$ cat src/rtl/if_id_hazard_stage.sv
// if_id_hazard_stage: IF/ID register with load-use stall, ID/EX bubble and branch/jump flush
module if_id_hazard_stage #(
  parameter int          CNT_W     = 16,
  parameter logic [31:0] NOP_INSTR = 32'h0000_0000
) (
  input  logic             clk_i,
  input  logic             rst_i,
  input  logic [31:0]      pc_plus4_i,
  input  logic [31:0]      instr_i,
  input  logic             id_ex_memread_i,
  input  logic [4:0]       id_ex_rt_i,
  input  logic             branch_taken_i,
  input  logic             jump_i,
  output logic [31:0]      instr_o,
  output logic [31:0]      pc_plus4_o,
  output logic             valid_o,
  output logic             pc_write_o,
  output logic             pc_src_o,
  output logic             bubble_o,
  output logic             hazard_o,
  output logic [CNT_W-1:0] stall_cnt_o,
  output logic [CNT_W-1:0] flush_cnt_o
);
  logic [31:0] instr_q, instr_d, pc_q, pc_d;
  logic valid_q, valid_d, take;
  logic [CNT_W-1:0] stall_q, stall_d, flush_q, flush_d;
  always_comb begin
    hazard_o = valid_q & id_ex_memread_i & (id_ex_rt_i != 5'd0) &
               (id_ex_rt_i == instr_q[25:21] | id_ex_rt_i == instr_q[20:16]);
    take     = valid_q & (branch_taken_i | jump_i) & ~hazard_o;
    instr_d  = hazard_o ? instr_q : take ? NOP_INSTR : instr_i;
    pc_d     = hazard_o ? pc_q : pc_plus4_i;
    valid_d  = hazard_o ? valid_q : ~take;
    stall_d  = (hazard_o && stall_q != '1) ? stall_q + 1'b1 : stall_q;
    flush_d  = (take && flush_q != '1) ? flush_q + 1'b1 : flush_q;
  end
  always_ff @(posedge clk_i or posedge rst_i) begin
    if (rst_i) begin
      instr_q <= NOP_INSTR;
      pc_q    <= '0;
      valid_q <= 1'b0;
      stall_q <= '0;
      flush_q <= '0;
    end else begin
      instr_q <= instr_d;
      pc_q    <= pc_d;
      valid_q <= valid_d;
      stall_q <= stall_d;
      flush_q <= flush_d;
    end
  end
  assign instr_o     = instr_q;
  assign pc_plus4_o  = pc_q;
  assign valid_o     = valid_q;
  assign pc_write_o  = ~hazard_o;
  assign bubble_o    = hazard_o;
  assign pc_src_o    = take;
  assign stall_cnt_o = stall_q;
  assign flush_cnt_o = flush_q;
endmodule

$ cat config.mk
export PLATFORM = ihp-sg13g2
export DESIGN_NAME = if_id_hazard_stage
export DESIGN_NICKNAME = d
export VERILOG_FILES = /design/src/rtl/if_id_hazard_stage.sv
export SDC_FILE = /design/constraint.sdc
export NUM_CORES = 1
export LEC_CHECK = 0
export ABC_AREA = 1
export BUFFER_PORTS_ARGS = -buffer_cell sg13g2_buf_2
export CORE_ASPECT_RATIO = 0.5
export CORE_MARGIN = 25
export CORE_UTILIZATION = 54
export CTS_BUF_LIST = sg13g2_buf_8 sg13g2_buf_16
export CTS_CLUSTER_SIZE = 6
export DETAILED_ROUTE_END_ITERATION = 8
export MAX_ROUTING_LAYER = Metal4
export PLACE_DENSITY = 0.95
export SETUP_SLACK_MARGIN = 0.1
export SLEW_MARGIN = 40
export SYNTH_ARGS = -nofsm -noshare
export SYNTH_HDL_FRONTEND = slang
export SYNTH_SLANG_ARGS = --single-unit
$ cat constraint.sdc
create_clock -name clk_i -period 4.1 [get_ports clk_i]
set_input_delay 0.41 -clock clk_i [delete_from_list [all_inputs] [get_ports clk_i]]
set_output_delay 0.41 -clock clk_i [all_outputs]
set_load 0.02 [all_outputs]
$ cat ihp-sg13g2_excerpts/config.mk
# Excerpt of ihp-sg13g2/config.mk
# The design's config.mk overrides what is set with ?=.
export DONT_USE_CELLS += \
sg13g2_lgcp_1 \
sg13g2_sighold \
sg13g2_slgcp_1 \
sg13g2_dfrbp_2
export CORE_MARGIN ?= 17.5
export PLACE_DENSITY ?= 0.65
export MIN_ROUTING_LAYER    ?= Metal2
export MAX_ROUTING_LAYER    ?= Metal5
$ cat ihp-sg13g2_excerpts/tech.lef
# Excerpt of ihp-sg13g2/lef/sg13g2_tech.lef
LAYER Metal2
  TYPE ROUTING ;
  DIRECTION VERTICAL ;
  PITCH 0.48 ;
  WIDTH 0.20 ;
END Metal2
LAYER Metal3
  TYPE ROUTING ;
  DIRECTION HORIZONTAL ;
  PITCH 0.42 ;
  WIDTH 0.20 ;
END Metal3
LAYER Metal4
  TYPE ROUTING ;
  DIRECTION VERTICAL ;
  PITCH 0.48 ;
  WIDTH 0.20 ;
END Metal4
LAYER Metal5
  TYPE ROUTING ;
  DIRECTION HORIZONTAL ;
  PITCH 0.42 ;
  WIDTH 0.20 ;
END Metal5
# Excerpt of ihp-sg13g2/lef/sg13g2_stdcell.lef
SITE CoreSite
  CLASS CORE ;
  SIZE 0.48 BY 3.78 ;
END CoreSite
$ cat ihp-sg13g2_excerpts/setRC.tcl
# Excerpt of ihp-sg13g2/setRC.tcl
# kohm/um and pF/um, for estimates until the routed wires are extracted.
set_layer_rc -layer Metal2 -resistance 2.53519E-03 -capacitance 1.69121E-04
set_layer_rc -layer Metal3 -resistance 1.54329E-03 -capacitance 1.82832E-04
set_layer_rc -layer Metal4 -resistance 6.31424E-04 -capacitance 1.66454E-04
set_layer_rc -layer Metal5 -resistance 6.84051E-04 -capacitance 8.57431E-05
set_wire_rc -signal -resistance 2.07259E-03 -capacitance 1.73072E-04
set_wire_rc -clock -resistance 2.48603E-03 -capacitance 1.44812E-04
$ cat ihp-sg13g2_excerpts/cells.lib
/* Excerpt of the cell library that the flow read, with its values unchanged. It holds, for a
   selection of cell families, the type with the most instances after synthesis (run 1). It also
   covers part of the worst setup path after layout (run 1). Some of that path's arcs have their
   delay table, in full. Further tables are examples, with their first few index points only. Other
   cells, attributes and tables are omitted. */
/* ihp-sg13g2/lib/sg13g2_stdcell_typ_1p20V_25C.lib */
library (sg13g2_stdcell_typ_1p20V_25C) {
  delay_model : table_lookup;
  capacitive_load_unit (1,pf);
  leakage_power_unit : "1pW";
  time_unit : "1ns";
  voltage_unit : "1V";
  input_threshold_pct_fall : 50;
  input_threshold_pct_rise : 50;
  nom_temperature : 25;
  nom_voltage : 1.2;
  output_threshold_pct_fall : 50;
  output_threshold_pct_rise : 50;
  slew_lower_threshold_pct_fall : 20;
  slew_lower_threshold_pct_rise : 20;
  slew_upper_threshold_pct_fall : 80;
  slew_upper_threshold_pct_rise : 80;
  operating_conditions (sg13g2_stdcell_typ_1p20V_25C) {
    process : 1;
    temperature : 25;
    voltage : 1.2;
  }
  lu_table_template (TIMING_DELAY_7x7ds1) {
    variable_1 : input_net_transition;
    variable_2 : total_output_net_capacitance;
  }
  power_lut_template (passive_POWER_7x1ds1) {
    variable_1 : input_transition_time;
  }
  cell (sg13g2_buf_1) {
    area : 7.2576;
    pin (X) {
      direction : "output";
      function : "A";
      timing () {
        related_pin : "A";
        timing_sense : positive_unate;
        timing_type : combinational;
        cell_rise (TIMING_DELAY_7x7ds1) {
          index_1 ("0.0186, 0.0966, 0.174, 0.3294, 0.6408, 1.263, 2.5074");
          index_2 ("0.001, 0.0234, 0.039, 0.0648, 0.108, 0.18, 0.3");
          values ( \
            "0.0497009, 0.115315, 0.158891, 0.230819, 0.350969, 0.551218, 0.884669", \
            "0.0829743, 0.149228, 0.192875, 0.26469, 0.385024, 0.585176, 0.91895", \
            "0.103788, 0.170779, 0.214343, 0.286279, 0.406452, 0.606907, 0.940268", \
            "0.132908, 0.202704, 0.246186, 0.317797, 0.437829, 0.63809, 0.971759", \
            "0.172056, 0.249008, 0.292117, 0.363637, 0.483223, 0.683356, 1.01661", \
            "0.224761, 0.315172, 0.358203, 0.429152, 0.5489, 0.747993, 1.08054", \
            "0.295565, 0.406667, 0.45348, 0.525325, 0.64542, 0.845755, 1.1786" \
          );
        }
      }
    }
    pin (A) {
      direction : "input";
      capacitance : 0.00226339;
    }
  }
  cell (sg13g2_dfrbpq_1) {
    area : 48.9888;
    cell_leakage_power : 510.516;
    pin (Q) {
      direction : "output";
      function : "IQ";
    }
    pin (CLK) {
      direction : "input";
      capacitance : 0.00276968;
      internal_power () {
        rise_power (passive_POWER_7x1ds1) {
          index_1 ("0.0186, 0.0966, 0.174");
          values ( \
            "0.0110468, 0.0106605, 0.0106869" \
          );
        }
      }
    }
    pin (D) {
      direction : "input";
      capacitance : 0.00141962;
    }
    pin (RESET_B) {
      direction : "input";
      capacitance : 0.00508666;
    }
    ff (IQ,IQN) {
      clear : "RESET_B'";
      clocked_on : "CLK";
      next_state : "D";
    }
  }
  cell (sg13g2_inv_1) {
    area : 5.4432;
    cell_leakage_power : 63.0032;
    pin (Y) {
      direction : "output";
      function : "!(A)";
    }
    pin (A) {
      direction : "input";
      capacitance : 0.00286745;
    }
  }
  cell (sg13g2_nand2_1) {
    area : 7.2576;
    cell_leakage_power : 81.2456;
    pin (Y) {
      direction : "output";
      function : "!(A*B)";
      timing () {
        related_pin : "A";
        timing_sense : negative_unate;
        timing_type : combinational;
        cell_rise (TIMING_DELAY_7x7ds1) {
          index_1 ("0.0186, 0.0966, 0.174, 0.3294, 0.6408, 1.263, 2.5074");
          index_2 ("0.001, 0.0234, 0.039, 0.0648, 0.108, 0.18, 0.3");
          values ( \
            "0.022718, 0.0868603, 0.130096, 0.20142, 0.320847, 0.520133, 0.85146", \
            "0.0437056, 0.129513, 0.174291, 0.246105, 0.365471, 0.565524, 0.89649", \
            "0.0541793, 0.163308, 0.213434, 0.287968, 0.407899, 0.606988, 0.938816", \
            "0.0673349, 0.215685, 0.278617, 0.36541, 0.493274, 0.695091, 1.0268", \
            "0.0822709, 0.29173, 0.37664, 0.49014, 0.644312, 0.865312, 1.20561", \
            "0.0964593, 0.388683, 0.511224, 0.665425, 0.871485, 1.1448, 1.53076", \
            "0.10454, 0.507495, 0.681373, 0.905076, 1.19194, 1.56387, 2.05647" \
          );
        }
      }
    }
    pin (A) {
      direction : "input";
      capacitance : 0.00288593;
    }
    pin (B) {
      direction : "input";
      capacitance : 0.00297812;
    }
  }
  cell (sg13g2_o21ai_1) {
    area : 9.072;
    cell_leakage_power : 126.64;
    pin (Y) {
      direction : "output";
      function : "!((A1+A2)*B1)";
    }
    pin (A1) {
      direction : "input";
      capacitance : 0.00337155;
    }
    pin (A2) {
      direction : "input";
      capacitance : 0.0033406;
    }
    pin (B1) {
      direction : "input";
      capacitance : 0.00320963;
    }
  }
}
# --- Word level (Yosys, flattened, before mapping) ---
# Index checks and enable logic that the tools add are counted.
word_totals:
  register_bits: 97
  latchBits: 0
  ramBits: 0
  romBits: 0
  input_bits: 74
  output_inout_bits: 101
  word_cells: 24
  memories: 0
classes:
  addsub: 2
  mul: 0
  div: 0
  order_cmp: 0
  n_eq_ne: 4
  n_shift: 0
  mux: 1
  bitwise_logic: 9
  reduce_logical: 3
ops:
  columns: ["operator", "n"]
  rows:
  - ["$add 16x1->16 const B", 2]
  - ["$mux 32", 1]
  - ["$ne 16x16->1 const B", 2]
  - ["$eq 5x5->1", 2]
  - ["$and 1x1->1", 5]
  - ["$reduce_bool 5->1", 1]
  - ["$logic_and 1x1->1", 2]
  - ["$not 1->1", 2]
  - ["$or 1x1->1", 2]

# --- Logic depth before layout (Yosys ltp) ---
# Gate-level depths: netlist (run 1).
logic_depth:
  ltp_word: 6
  depth_mapped: 15
  mapped_depth_nobuf: 14

# --- Worst setup path after synthesis (run 1) ---
# No wires, ideal clock.
synth_path:
  kind: "register to register"
  start: "reg flush_q[0] (netlist: flush_cnt_o[0])"
  end: "reg flush_q[0] (netlist: flush_cnt_o[0])"
  setup_time_ns: 0.119
  arrival_ns: 1.611
  required_time_ns: 3.981
  slack_ns: 2.370
  stages_incl_launch_ff: 16
  n_path_buf: 1
  period_less_slack_ns: 1.730
  path_cell_list: "dfrbpq_1 nand2_2 nor2b_1 nand2_1 nor2b_2 nand2_2 nor2b_1 nand2_1 nor2b_2 nand4_1 nor3_2 nand2_2 nand2_2 buf_2 nand2_1 nand2_1"
synth_between:
  elab_chain_cells: 2
  word_cells_on_any_way: 3
  classes_between: "add/sub (1); eq/ne (1); reduce/logical (1)"
synth_rtl:
  columns: ["item", "line", "text"]
  rows:
  - ["start, declared", "26", "logic [CNT_W-1:0] stall_q, stall_d, flush_q, flush_d;"]
  - ["start signal, assigned", "49", "flush_q <= flush_d;"]
  - ["parallel branches: the longest is 2 deep, another holds $add 16x1->16", null, null]
# Parallel ways; which one is timed is not known.
# A chain may end at the register's enable or synchronous reset.

# --- Worst setup path in the final report (run 1) ---
layout_path:
  start: "reg flush_q[0] (netlist: flush_cnt_o[0])"
  end: "reg flush_q[9] (netlist: flush_cnt_o[9])"
# Same word-level chain as after synthesis.

# --- The excerpt's cells in the synthesized netlist (run 1) ---
synth_cells_by_type:
  columns: ["cell", "n", "total_area_um2"]
  rows:
  - ["dfrbpq_1", 97, 4751.9]
  - ["nand2_1", 80, 580.6]
  - ["inv_1", 49, 266.7]
  - ["o21ai_1", 38, 344.7]
  - ["buf_1", 12, 87.1]
  - ["types not in the excerpt (20)", 157, 1943.1]
  - ["total", 433, 7974.2]

# --- Cell delays on the worst setup path of the routed design (run 1) ---
# Loads are pin plus wire capacitance. Wire resistance can move a delay away from a plain table lookup.
layout_path_start:
  kind: "register to register"
  launch_clk_at_ns: 0.2934
layout_path_arcs:
  columns: ["cell", "pins", "edge_in_out", "wire_delay_in_ns", "input_transition_ns", "load_cap_pF", "cell_delay_ns", "out_arrival_ns"]
  rows:
  - ["dfrbpq_1", "CLK -> Q", "rise -> rise", 0.0000, 0.0292, 0.0316, 0.2491, 0.5426]
  - ["nand2_2", "A -> Y", "rise -> fall", 0.0004, 0.1336, 0.0107, 0.0823, 0.6253]
  - ["nor2b_1", "A -> Y", "fall -> rise", 0.0001, 0.0604, 0.0112, 0.1112, 0.7366]
  - ["nand2_1", "A -> Y", "rise -> fall", 0.0001, 0.1123, 0.0123, 0.1146, 0.8513]
  - ["nor2b_2", "A -> Y", "fall -> rise", 0.0000, 0.0938, 0.0138, 0.0926, 0.9440]
  - ["nand2_2", "A -> Y", "rise -> fall", 0.0001, 0.0828, 0.0090, 0.0656, 1.0097]
  - ["nor2b_1", "A -> Y", "fall -> rise", 0.0001, 0.0484, 0.0094, 0.0956, 1.1054]
  - ["nand2_1", "A -> Y", "rise -> fall", 0.0000, 0.0964, 0.0157, 0.1265, 1.2319]
  - ["nor2b_2", "A -> Y", "fall -> rise", 0.0002, 0.1086, 0.0201, 0.1174, 1.3494]
  - ["nand4_1", "A -> Y", "rise -> fall", 0.0003, 0.1087, 0.0224, 0.2659, 1.6156]
  - ["nor3_2", "C -> Y", "fall -> rise", 0.0004, 0.2743, 0.0157, 0.1781, 1.7941]
  - ["nand2_2", "A -> Y", "rise -> fall", 0.0002, 0.1600, 0.0375, 0.1703, 1.9645]
  - ["nand2_2", "A -> Y", "fall -> rise", 0.0004, 0.1466, 0.0313, 0.1146, 2.0795]
  - ["buf_1", "A -> X", "rise -> rise", 0.0002, 0.0965, 0.0313, 0.1712, 2.2510]
  - ["nand2_1", "A -> Y", "rise -> fall", 0.0002, 0.1336, 0.0052, 0.0824, 2.3335]
  - ["nand2_1", "A -> Y", "fall -> rise", 0.0000, 0.0597, 0.0021, 0.0376, 2.3712]
layout_capture:
  arrival_ns: 2.3712
  required_time_ns: 4.2762
  slack_ns: 1.9050

==> flow_summary.toml, run 1 <==
[clocking]
ctsResizeCount = 0
hold_buffers = 0
root_buffer = "buf_8"
clock-sinks = 97
cts_max_level = 4
postCtsSetupRepairBufs = 0
cts_tree = "built"
ctsLongestPathBuffers = 2
clock_latency_ps = 300
numCtsBuffers = 17
clkSlewWorstSetupHoldPaths_ps = 30

[detailed_routing]
vias_per_cell = 6.23
vias = 4115
wirelength_mm = 21.8
drc = 0
ant_nets = 0
wire_per_inst_um = 33.0
drt_iter0_markers = 428
first_pass_iters = 5

[floorplan]
tap_cells = 0
die_x_um = 222
initial_utilization_pct = 56.0
core_mm2 = 0.0143
design.die.area_mm2 = 0.0302
io_pins = 175
die_y_um = 136
num_rows = 22

[logic_synthesis]
avgSynthCellArea_um2 = 18.4
yosys_most_used_dff = "dfrbpq_1"
synthTopCellsByArea = "dfrbpq_1, mux2_1, nand2_1"
syn-instance-count = 433
synth_top_area_share_pct = 59.6
synth_area_mm2 = 0.00797
synth_common_cells = "dfrbpq_1, nand2_1, inv_1"
yosysTopAreaCell = "dfrbpq_1"
syn_nets = 507
yosysSeqAreaShare_pct = 59.6
ys_seq_elements = 97
ys_types = 25
yosysWarnings = 1
yosysMostFrequentCell = "dfrbpq_1"

[outcome]
violations = "fanout limit"
status = "finished, violations left"

[placement]
portBuffers = 174
hpwl_mm = 16.2
place_congestion = 0.641

[grt]
grt_overflow = 0
grt_max_degree = 17
grt_pass1_vias = 4017
track_usage_pct = 13.4
grt_first_pass_wirelength_mm = 31.6
antenna_found_initial = 0

[worst_setup_path]
critPathMaxFanout = 8
critPathTopFamily = "simple AND/OR/NAND/NOR gates"
startpoint_type = "flip-flop"
cp-end-kind = "flip-flop"
worstPathRequired_ps = 4280
path_cells = "nand2_2 -> nor2b_1 -> nand2_1 -> nor2b_2 -> nand2_2 -> nor2b_1 -> nand2_1 -> nor2b_2 -> nand4_1 -> nor3_2 -> nand2_2 -> nand2_2 -> buf_1 -> nand2_1 -> nand2_1"
cpPeakStageDelay_ps = 270
worst-path-buf-inv = 1
crit_slowest_cell = "nand4_1"
path_class = "flip-flop to flip-flop"
crit_arrival_ps = 2370

[timing]
slew_headroom_pct = 85.9
fin_crit_sh_pct = 53.5
clock_skew_ps = 7.49
finalSetupTns_ps = 0
rsz0062_at_grt = "false"
slew_violations = 0
max_freq_ghz = 0.456
setup_viol = 0
drv_fanout = 1
worst_pin_slew_ps = 354
min_period_ps = 2190
hold_viol = 0

[cells_and_area]
area.growth.synth_to_final_pct = 31.6
nets = 721
post-route-util_pct = 73.6
antenna_cells = 0
num-fill-cells = 537
drive_gt1_share_pct = 30.9

[pwr]
seqPwrFrac_pct = 54.0
switching_share_pct = 20.8
power.switching_mw = 0.557
clkPwrFrac_pct = 33.1
p_leak_nw = 334
combPwrFrac_pct = 12.9
ir_drop_mv = 3.34
power_density_mw_per_mm2 = 255
power.internal_mw = 2.12

[run]
drv_cap = 0

[worst_hold_path]
hold_class = "input port to flip-flop"
==> per-stage QoR <==
stage / total power, mW / std cells / setup slack (ps) / hold WS (ps) / cell area, µm²
global route: 2.76 / 660 / 1610 / 272 / 10500
detailed placement: 1.79 / 628 / 1930 / 290 / 9660
floorplan: 1.63 / 433 / 1810 / 331 / 7970
finish: 2.68 / 660 / 1910 / 280 / 10500
global placement: 1.77 / 628 / 2060 / 287 / 9660
CTS: 2.68 / 660 / 1940 / 271 / 10500
==> final timing paths <==
path / start / slack, ps / end / cells after the start
setup / recovery: flush_cnt_o[0] / 1910 / flush_cnt_o[9] / 15
hold / removal: instr_i[3] / 280 / instr_o[3] / 3
setup reg to reg: flush_cnt_o[0] / 1910 / flush_cnt_o[9] / 15
hold reg to reg: instr_o[3] / 300 / instr_o[3] / 2
max in group asynchronous: rst_i / 2940 / stall_cnt_o[15] / 5
min in group asynchronous: rst_i / 590 / flush_cnt_o[11] / 3
==> worst register-to-register path, delay by kind of cell (launching register included) <==
kind          cells  stage delay [ps]
simple gates     14             1660
flops             1              250
buf+inv           1              170
==> sequential cells by signal, summed over array words and instances (netlist names) <==
signal,count
stall_cnt_o,16
instr_o,32
valid_o,1
flush_cnt_o,16
pc_plus4_o,32
==> per-layer routing <==
| metal | global-route usage, % | up-vias | routed length, µm |
|---|---|---|---|
| Metal5 | - | - | 0 |
| Metal2 | 29.4 | 1962 | 13300 |
| Metal4 | 0.834 | 0 | 1500 |
| Metal1 | - | 1932 | - |
| Metal3 | 10.7 | 221 | 6960 |
==> power groups by stage <==
stage	clock [mW]	sequential [mW]	combinational [mW]
2_1_floorplan	0	1.50	0.132
3_3_place_gp	0	1.45	0.321
3_5_place_dp	0	1.45	0.335
4_1_cts	0.893	1.45	0.346
5_1_grt	0.934	1.45	0.374
6_report	0.887	1.45	0.347
==> placed cells by master, fill, tap and decap left out <==
master      n
nor3_1      1
inv_1      64
nor2b_1     7
nand3_1    46
buf_2     174
buf_1      39
nor2b_2     2
nor2_1      9
inv_8       1
nor3_2      4
nand2_2     6
nand4_1     5
nand2_1    80
buf_16     16
a21oi_1     7
mux2_1     32
nor4_1      1
a221oi_1    1
xnor2_1    15
a22oi_1     3
xor2_1     10
buf_8       1
and2_1      1
o21ai_1    38
dfrbpq_1   97
==> cell families after synthesis <==
kind of cell,share of synthesized area [%]
XOR/XNOR,4.55
AND/OR/NAND/NOR,17.1
AO/OA/AOI/OAI,5.71
buffers and inverters,5.73
multiplexers,7.28
flip-flops,59.6
==> area by class of cell <==
cell class	instances	area, µm²	area share (%)
flip-flops and latches	97	4750	45.3
multi-input cells	268	2770	26.3
inverters	50	285	2.71
clock buffers	17	749	7.14
repair buffers	213	1860	17.7
clock inverters	15	81.6	0.778
(Power assumes the default switching activity.)
==> inputs of run 2 (changes only) <==
--- a/config.mk
+++ b/config.mk
@@ -9,12 +9,12 @@
 export BUFFER_PORTS_ARGS = -buffer_cell sg13g2_buf_2
 export CORE_ASPECT_RATIO = 0.5
 export CORE_MARGIN = 25
-export CORE_UTILIZATION = 54
+export CORE_UTILIZATION = 50
 export CTS_BUF_LIST = sg13g2_buf_8 sg13g2_buf_16
 export CTS_CLUSTER_SIZE = 6
 export DETAILED_ROUTE_END_ITERATION = 8
 export MAX_ROUTING_LAYER = Metal4
-export PLACE_DENSITY = 0.95
+export PLACE_DENSITY = 0.9
 export SETUP_SLACK_MARGIN = 0.1
 export SLEW_MARGIN = 40
 export SYNTH_ARGS = -nofsm -noshare
==> constraint.sdc (replaced) <==
create_clock -name clk_i -period 2.1 [get_ports clk_i]
set_input_delay 0.21 -clock clk_i [delete_from_list [all_inputs] [get_ports clk_i]]
set_output_delay 0.21 -clock clk_i [all_outputs]
set_load 0.02 [all_outputs]
==> run 2 against run 1 <==
Net effect:
- the run still ends with fanout limit unresolved
- design area increased by 0.73%
- sequential power grew 94%
- count of clock-buffer cells in the layout is the same
- clock skew down 2.8 ps
- sequential share of layout area fell by 0.33 points
- global-route usage decreased by 2.3 points
- final cell count grew 1.1%
- highest routed layer unchanged
- combinational power up 88%
- flip-flop and latch count stayed put
- core utilization is 5.4 points lower
- register-to-register slack got worse by 1600 ps
- first-iteration DRC count decreased by 35%
==> flow_summary.toml, run 2 (synthesized netlist as in run 1, its figures left out) <==
[timing]
hold_viol = 0
drv_fanout = 1
slew_headroom_pct = 89.5
worst_pin_slew_ps = 263
max_freq_ghz = 0.549
rsz0062_at_grt = "false"
min_period_ps = 1820
timing.hold.ws_ps = 83.8
setup_viol = 0
fin_crit_sh_pct = 86.7
slew_violations = 0
finalSetupTns_ps = 0
clock_skew_ps = 4.74

[floorplan]
num_rows = 23
design.die.area_mm2 = 0.0318
tap_cells = 0
io_pins = 175
initial_utilization_pct = 51.5
die_x_um = 229
core_mm2 = 0.0155
die_y_um = 139

[clocking]
ctsLongestPathBuffers = 2
cts_tree = "built"
hold_buffers = 0
clock-sinks = 97
clock_latency_ps = 290
root_buffer = "buf_8"
clkSlewWorstSetupHoldPaths_ps = 30
numCtsBuffers = 17
cts_max_level = 4

[cells_and_area]
seq_area_mm2 = 0.00475
layout_commonest_cell = "buf_2"
antenna_cells = 0
final_cells = 667
num-fill-cells = 705
multi_input_area_mm2 = 0.00278
area.growth.synth_to_final_pct = 32.6
post-route-util_pct = 68.3
drive_gt1_share_pct = 32.1
nets = 728
final_cell_mix = "buf_2, dfrbpq_1, nand2_1"

[detailed_routing]
vias_per_cell = 5.68
drc = 0
vias = 3791
first_pass_iters = 4
wl_metal4_um = 643
ant_nets = 0
wirelength_mm = 19.3
wl_metal3_mm = 6.13
metal2_length_mm = 12.5
drt_iter0_markers = 277
wire_per_inst_um = 28.9

[worst_setup_path]
crit_start = "flush_cnt_o[0]"
cp-end-kind = "flip-flop"
startpoint_type = "flip-flop"
critPathMaxFanout = 8
r2r-start = "flush_cnt_o[0]"
reg2reg_depth = 15
ff2ff_setup_slack_ps = 280
path_class = "flip-flop to flip-flop"
worstPathRequired_ps = 2270
crit_arrival_ps = 1990

[grt]
grt_overflow = 0
antenna_found_initial = 0
track_usage_pct = 11.0
grt_pass1_vias = 3849
grt_first_pass_wirelength_mm = 28.7
grt_max_degree = 17

[pwr]
p_leak_nw = 392
seqPwrFrac_pct = 54.2
power.switching_mw = 1.04
ir_drop_mv = 6.89
clkPwrFrac_pct = 33.2
power.internal_mw = 4.15
power_density_mw_per_mm2 = 491
switching_share_pct = 20.0
combPwrFrac_pct = 12.6

[worst_hold_path]
hold_start = "instr_i[1]"
hold_class = "input port to flip-flop"
whs_path_depth = 3

[placement]
hpwl_mm = 15.6
dp_cells = 630
portBuffers = 174
place_congestion = 0.612

[outcome]
status = "finished, violations left"
violations = "fanout limit"

[run]
drv_cap = 0
## run 2: changes by cell type in the layout (fill, tap and decap cells not counted)
cell	delta
buf_1	+2
buf_2	+5
inv_1	-1
inv_2	+1
nand2_1	-3
nand2_2	+3
nor2b_1	-1
nor2b_2	+1
## run 2: what timing repair did
| action | in CTS | in global routing |
|---|---|---|
| gates resized for setup | 0 | 5 |
| endpoints found under the setup margin | 0 | 26 |
| setup buffers | 0 | 5 |
## run 2: path summary, 6_finish.rpt
kind | end
worst min-delay path | instr_o[1]
min in group asynchronous | instr_o[29]
worst max-delay path | flush_cnt_o[12]
worst min register to register | instr_o[29]
max in group asynchronous | pc_plus4_o[20]
worst max register to register | flush_cnt_o[12]
## run 2: final cells by class
cell class / instances / area share (%)
multi-input combinational: 268 / 26.3
sequential: 97 / 45.0
timing repair buffer: 220 / 18.2
clock inverter: 15 / 0.772
clock buffer: 17 / 7.09
inverter: 50 / 2.71
## run 2: metal layers
layer   global-route usage [%]  up-vias  part of all wire, %
Metal5                       -        -                    0
Metal4                   0.566        0                  3.3
Metal3                    9.23       92                   32
Metal2                    23.8     1751                   65
Metal1                       -     1948                    -
## run 2: critical path, stage by stage, from the launching register on
cell and delay, ps:
dfrbpq_1 230, nand2_2 70, nor2b_1 120, nand2_2 90
nor2b_2 80, nand2_2 70, nor2b_2 80, nand2_2 70
nor2b_2 100, nand4_1 210, nor3_2 150, nand2_2 90
nand2_2 70, buf_2 130, nand2_1 90, nand2_1 40
## run 2: through the flow
step	instance area (µm²)	power [mW]	setup slack, ps
after floorplan	7980	3.18	370
after global placement	9690	3.46	245
after detailed placement	9690	3.49	161
after CTS	10500	5.22	127
after global routing	10600	5.36	99.6
final	10600	5.19	280
## run 2: power groups by stage
stage | sequential [mW] | combinational [mW] | clock, mW
2_1_floorplan | 2.92 | 0.259 | 0
3_3_place_gp | 2.83 | 0.636 | 0
3_5_place_dp | 2.83 | 0.654 | 0
4_1_cts | 2.81 | 0.658 | 1.75
5_1_grt | 2.83 | 0.714 | 1.81
6_report | 2.81 | 0.651 | 1.72
==> inputs of run 3 (changes only) <==
--- a/config.mk
+++ b/config.mk
@@ -7,13 +7,13 @@
 export LEC_CHECK = 0
 export ABC_AREA = 1
 export BUFFER_PORTS_ARGS = -buffer_cell sg13g2_buf_2
+export CAP_MARGIN = 20
 export CORE_ASPECT_RATIO = 0.5
 export CORE_MARGIN = 25
 export CORE_UTILIZATION = 50
 export CTS_BUF_LIST = sg13g2_buf_8 sg13g2_buf_16
 export CTS_CLUSTER_SIZE = 6
 export DETAILED_ROUTE_END_ITERATION = 8
-export MAX_ROUTING_LAYER = Metal4
 export PLACE_DENSITY = 0.9
 export SETUP_SLACK_MARGIN = 0.1
 export SLEW_MARGIN = 40
==> run 3 against run 2 <==
Net effect:
- design area did not move
- clock skew rose by 2.6 ps
- clock power barely moved
- register-to-register slack barely moved
- sequential share of layout area did not move
- final cell count did not move
- non-clock buffer count did not move
- the flow still finishes with violations (fanout limit)
- worst setup slack improved by 9.5 ps
- combinational power barely moved
- core utilization did not move
- critical endpoint unchanged
- via count fell by 0.50%
- critical path depth did not move
==> flow_summary.toml, run 3 (synthesized netlist as in run 1, its figures left out) <==
[worst_setup_path]
r2r-end = "flush_cnt_o[12]"
crit_arrival_ps = 1980
crit_path_end = "flush_cnt_o[12]"
critPathTopFamily = "simple AND/OR/NAND/NOR gates"
path_class = "flip-flop to flip-flop"
reg2reg_depth = 15
startpoint_type = "flip-flop"
crit_cells = 15
path_cells = "nand2_2 -> nor2b_1 -> nand2_2 -> nor2b_2 -> nand2_2 -> nor2b_2 -> nand2_2 -> nor2b_2 -> nand4_1 -> nor3_2 -> nand2_2 -> nand2_2 -> buf_2 -> nand2_1 -> nand2_1"
crit_slowest_cell = "dfrbpq_1"
crit_start = "flush_cnt_o[0]"
ff2ff_setup_slack_ps = 290
cp-end-kind = "flip-flop"
worstPathRequired_ps = 2270
path_common_cell = "nand2_2"
critPathMaxFanout = 8
worst-path-buf-inv = 1
r2r-start = "flush_cnt_o[0]"
cpPeakStageDelay_ps = 230

[detailed_routing]
drt_iter0_markers = 323
drc = 0
wl_metal3_mm = 6.03
wire_per_inst_um = 28.9
vias = 3772
metal2_length_mm = 12.5
vias_per_cell = 5.66
ant_nets = 0
wl_metal4_um = 683
wirelength_mm = 19.3
first_pass_iters = 4

[placement]
hpwl_mm = 15.6
place_ws_ps = 161
place_congestion = 0.496
portBuffers = 174

[clocking]
numCtsBuffers = 17
clock_latency_ps = 290
cts_max_level = 4
clkSlewWorstSetupHoldPaths_ps = 30
root_buffer = "buf_8"
clock-sinks = 97
ctsLongestPathBuffers = 2
cts_tree = "built"

[cells_and_area]
layout_commonest_cell = "buf_2"
nets = 728
area.growth.synth_to_final_pct = 32.6
antenna_cells = 0
drive_gt1_share_pct = 32.1
num-fill-cells = 705
final_cell_mix = "buf_2, dfrbpq_1, nand2_1"

[pwr]
p_leak_nw = 392
power_density_mw_per_mm2 = 490
ir_drop_mv = 6.87

[floorplan]
io_pins = 175
die_y_um = 139
die_x_um = 229
core_mm2 = 0.0155
initial_utilization_pct = 51.5
num_rows = 23
tap_cells = 0
design.die.area_mm2 = 0.0318

[outcome]
violations = "fanout limit"
status = "finished, violations left"

[grt]
use_metal2_pct = 24.1
grt_first_pass_wirelength_mm = 28.6
grtUsagemetal4_pct = 0.400
grt_overflow = 0
antenna_found_initial = 0
grt.busiest_layer = "Metal2"
track_usage_pct = 7.99
grt_pass1_vias = 3834
grt_max_degree = 17
use_metal3_pct = 9.17

[timing]
postLayoutSetupSlackWorst_ps = 289
setup_viol = 0
rsz0062_at_grt = "false"
drv_fanout = 1
fin_crit_sh_pct = 86.2
worst_pin_slew_ps = 251
min_period_ps = 1810
finalSetupTns_ps = 0
max_freq_ghz = 0.552
hold_viol = 0
clock_skew_ps = 7.31
slew_headroom_pct = 90.0
slew_violations = 0

[worst_hold_path]
hold_class = "input port to flip-flop"

[run]
drv_cap = 0
-- run 3: cell counts in the layout (fill, tap and decap cells not counted) --
Identical to the previous run, type by type.
-- run 3: metrics by stage --
step	std cells	total power [mW]	area [µm²]	hold slack [ps]	utilization (%)
after floorplan	433	3.18	7980	309	-
after global placement	630	3.46	9690	287	62.6
after detailed placement	630	3.49	9690	289	62.6
after CTS	662	5.22	10500	66.6	67.9
after global routing	667	5.36	10600	70.1	68.3
final	667	5.18	10600	85.7	68.3
-- run 3: what timing repair did --
| action | 4_1_cts | 5_1_grt |
|---|---|---|
| resized for setup | 0 | 5 |
| hold buffers | 0 | 0 |
| setup buffers | 0 | 5 |
| endpoints found under the hold margin | 0 | 0 |
| setup endpoints to repair | 0 | 26 |
-- run 3: layout make-up --
class | count | area [µm²] | area share [%]
clock buffers | 17 | 749 | 7.09
repair buffers | 220 | 1920 | 18.2
clock inverters | 15 | 81.6 | 0.772
multi-input cells | 268 | 2780 | 26.3
inverters | 50 | 287 | 2.71
flip-flops and latches | 97 | 4750 | 45.0
-- run 3: power by group --
part	switching (mW)	total [mW]	internal (mW)
registers	0.0991	2.81	2.71
logic	0.377	0.650	0.273
clock network	0.560	1.72	1.16
total	1.04	5.18	4.15
-- run 3: worst min-delay path by stage --
stage / start / to / slack [ps] / cells past startpoint
3_3_place_gp: instr_o[13] / instr_o[13] / 290 / 2
5_1_grt: instr_i[8] / instr_o[8] / 70 / 3
6_report: instr_i[1] / instr_o[1] / 90 / 3
2_1_floorplan: instr_i[0] / instr_o[0] / 310 / 2
4_1_cts: instr_i[1] / instr_o[1] / 70 / 3
3_5_place_dp: instr_o[3] / instr_o[3] / 290 / 2
-- run 3: worst register-to-register path, stage delays in order, from the launching register on --
cell and delay, ps:
dfrbpq_1 230, nand2_2 70, nor2b_1 120, nand2_2 90, nor2b_2 80, nand2_2 70, nor2b_2 80, nand2_2 70
nor2b_2 100, nand4_1 210, nor3_2 150, nand2_2 90, nand2_2 80, buf_2 140, nand2_1 80, nand2_1 40
-- run 3: metal layers --
metal,part of all wire [%],vias to the layer above
Metal1,-,1948
Metal2,65,1705
Metal3,31,115
Metal4,3.5,4
Metal5,0.18,-
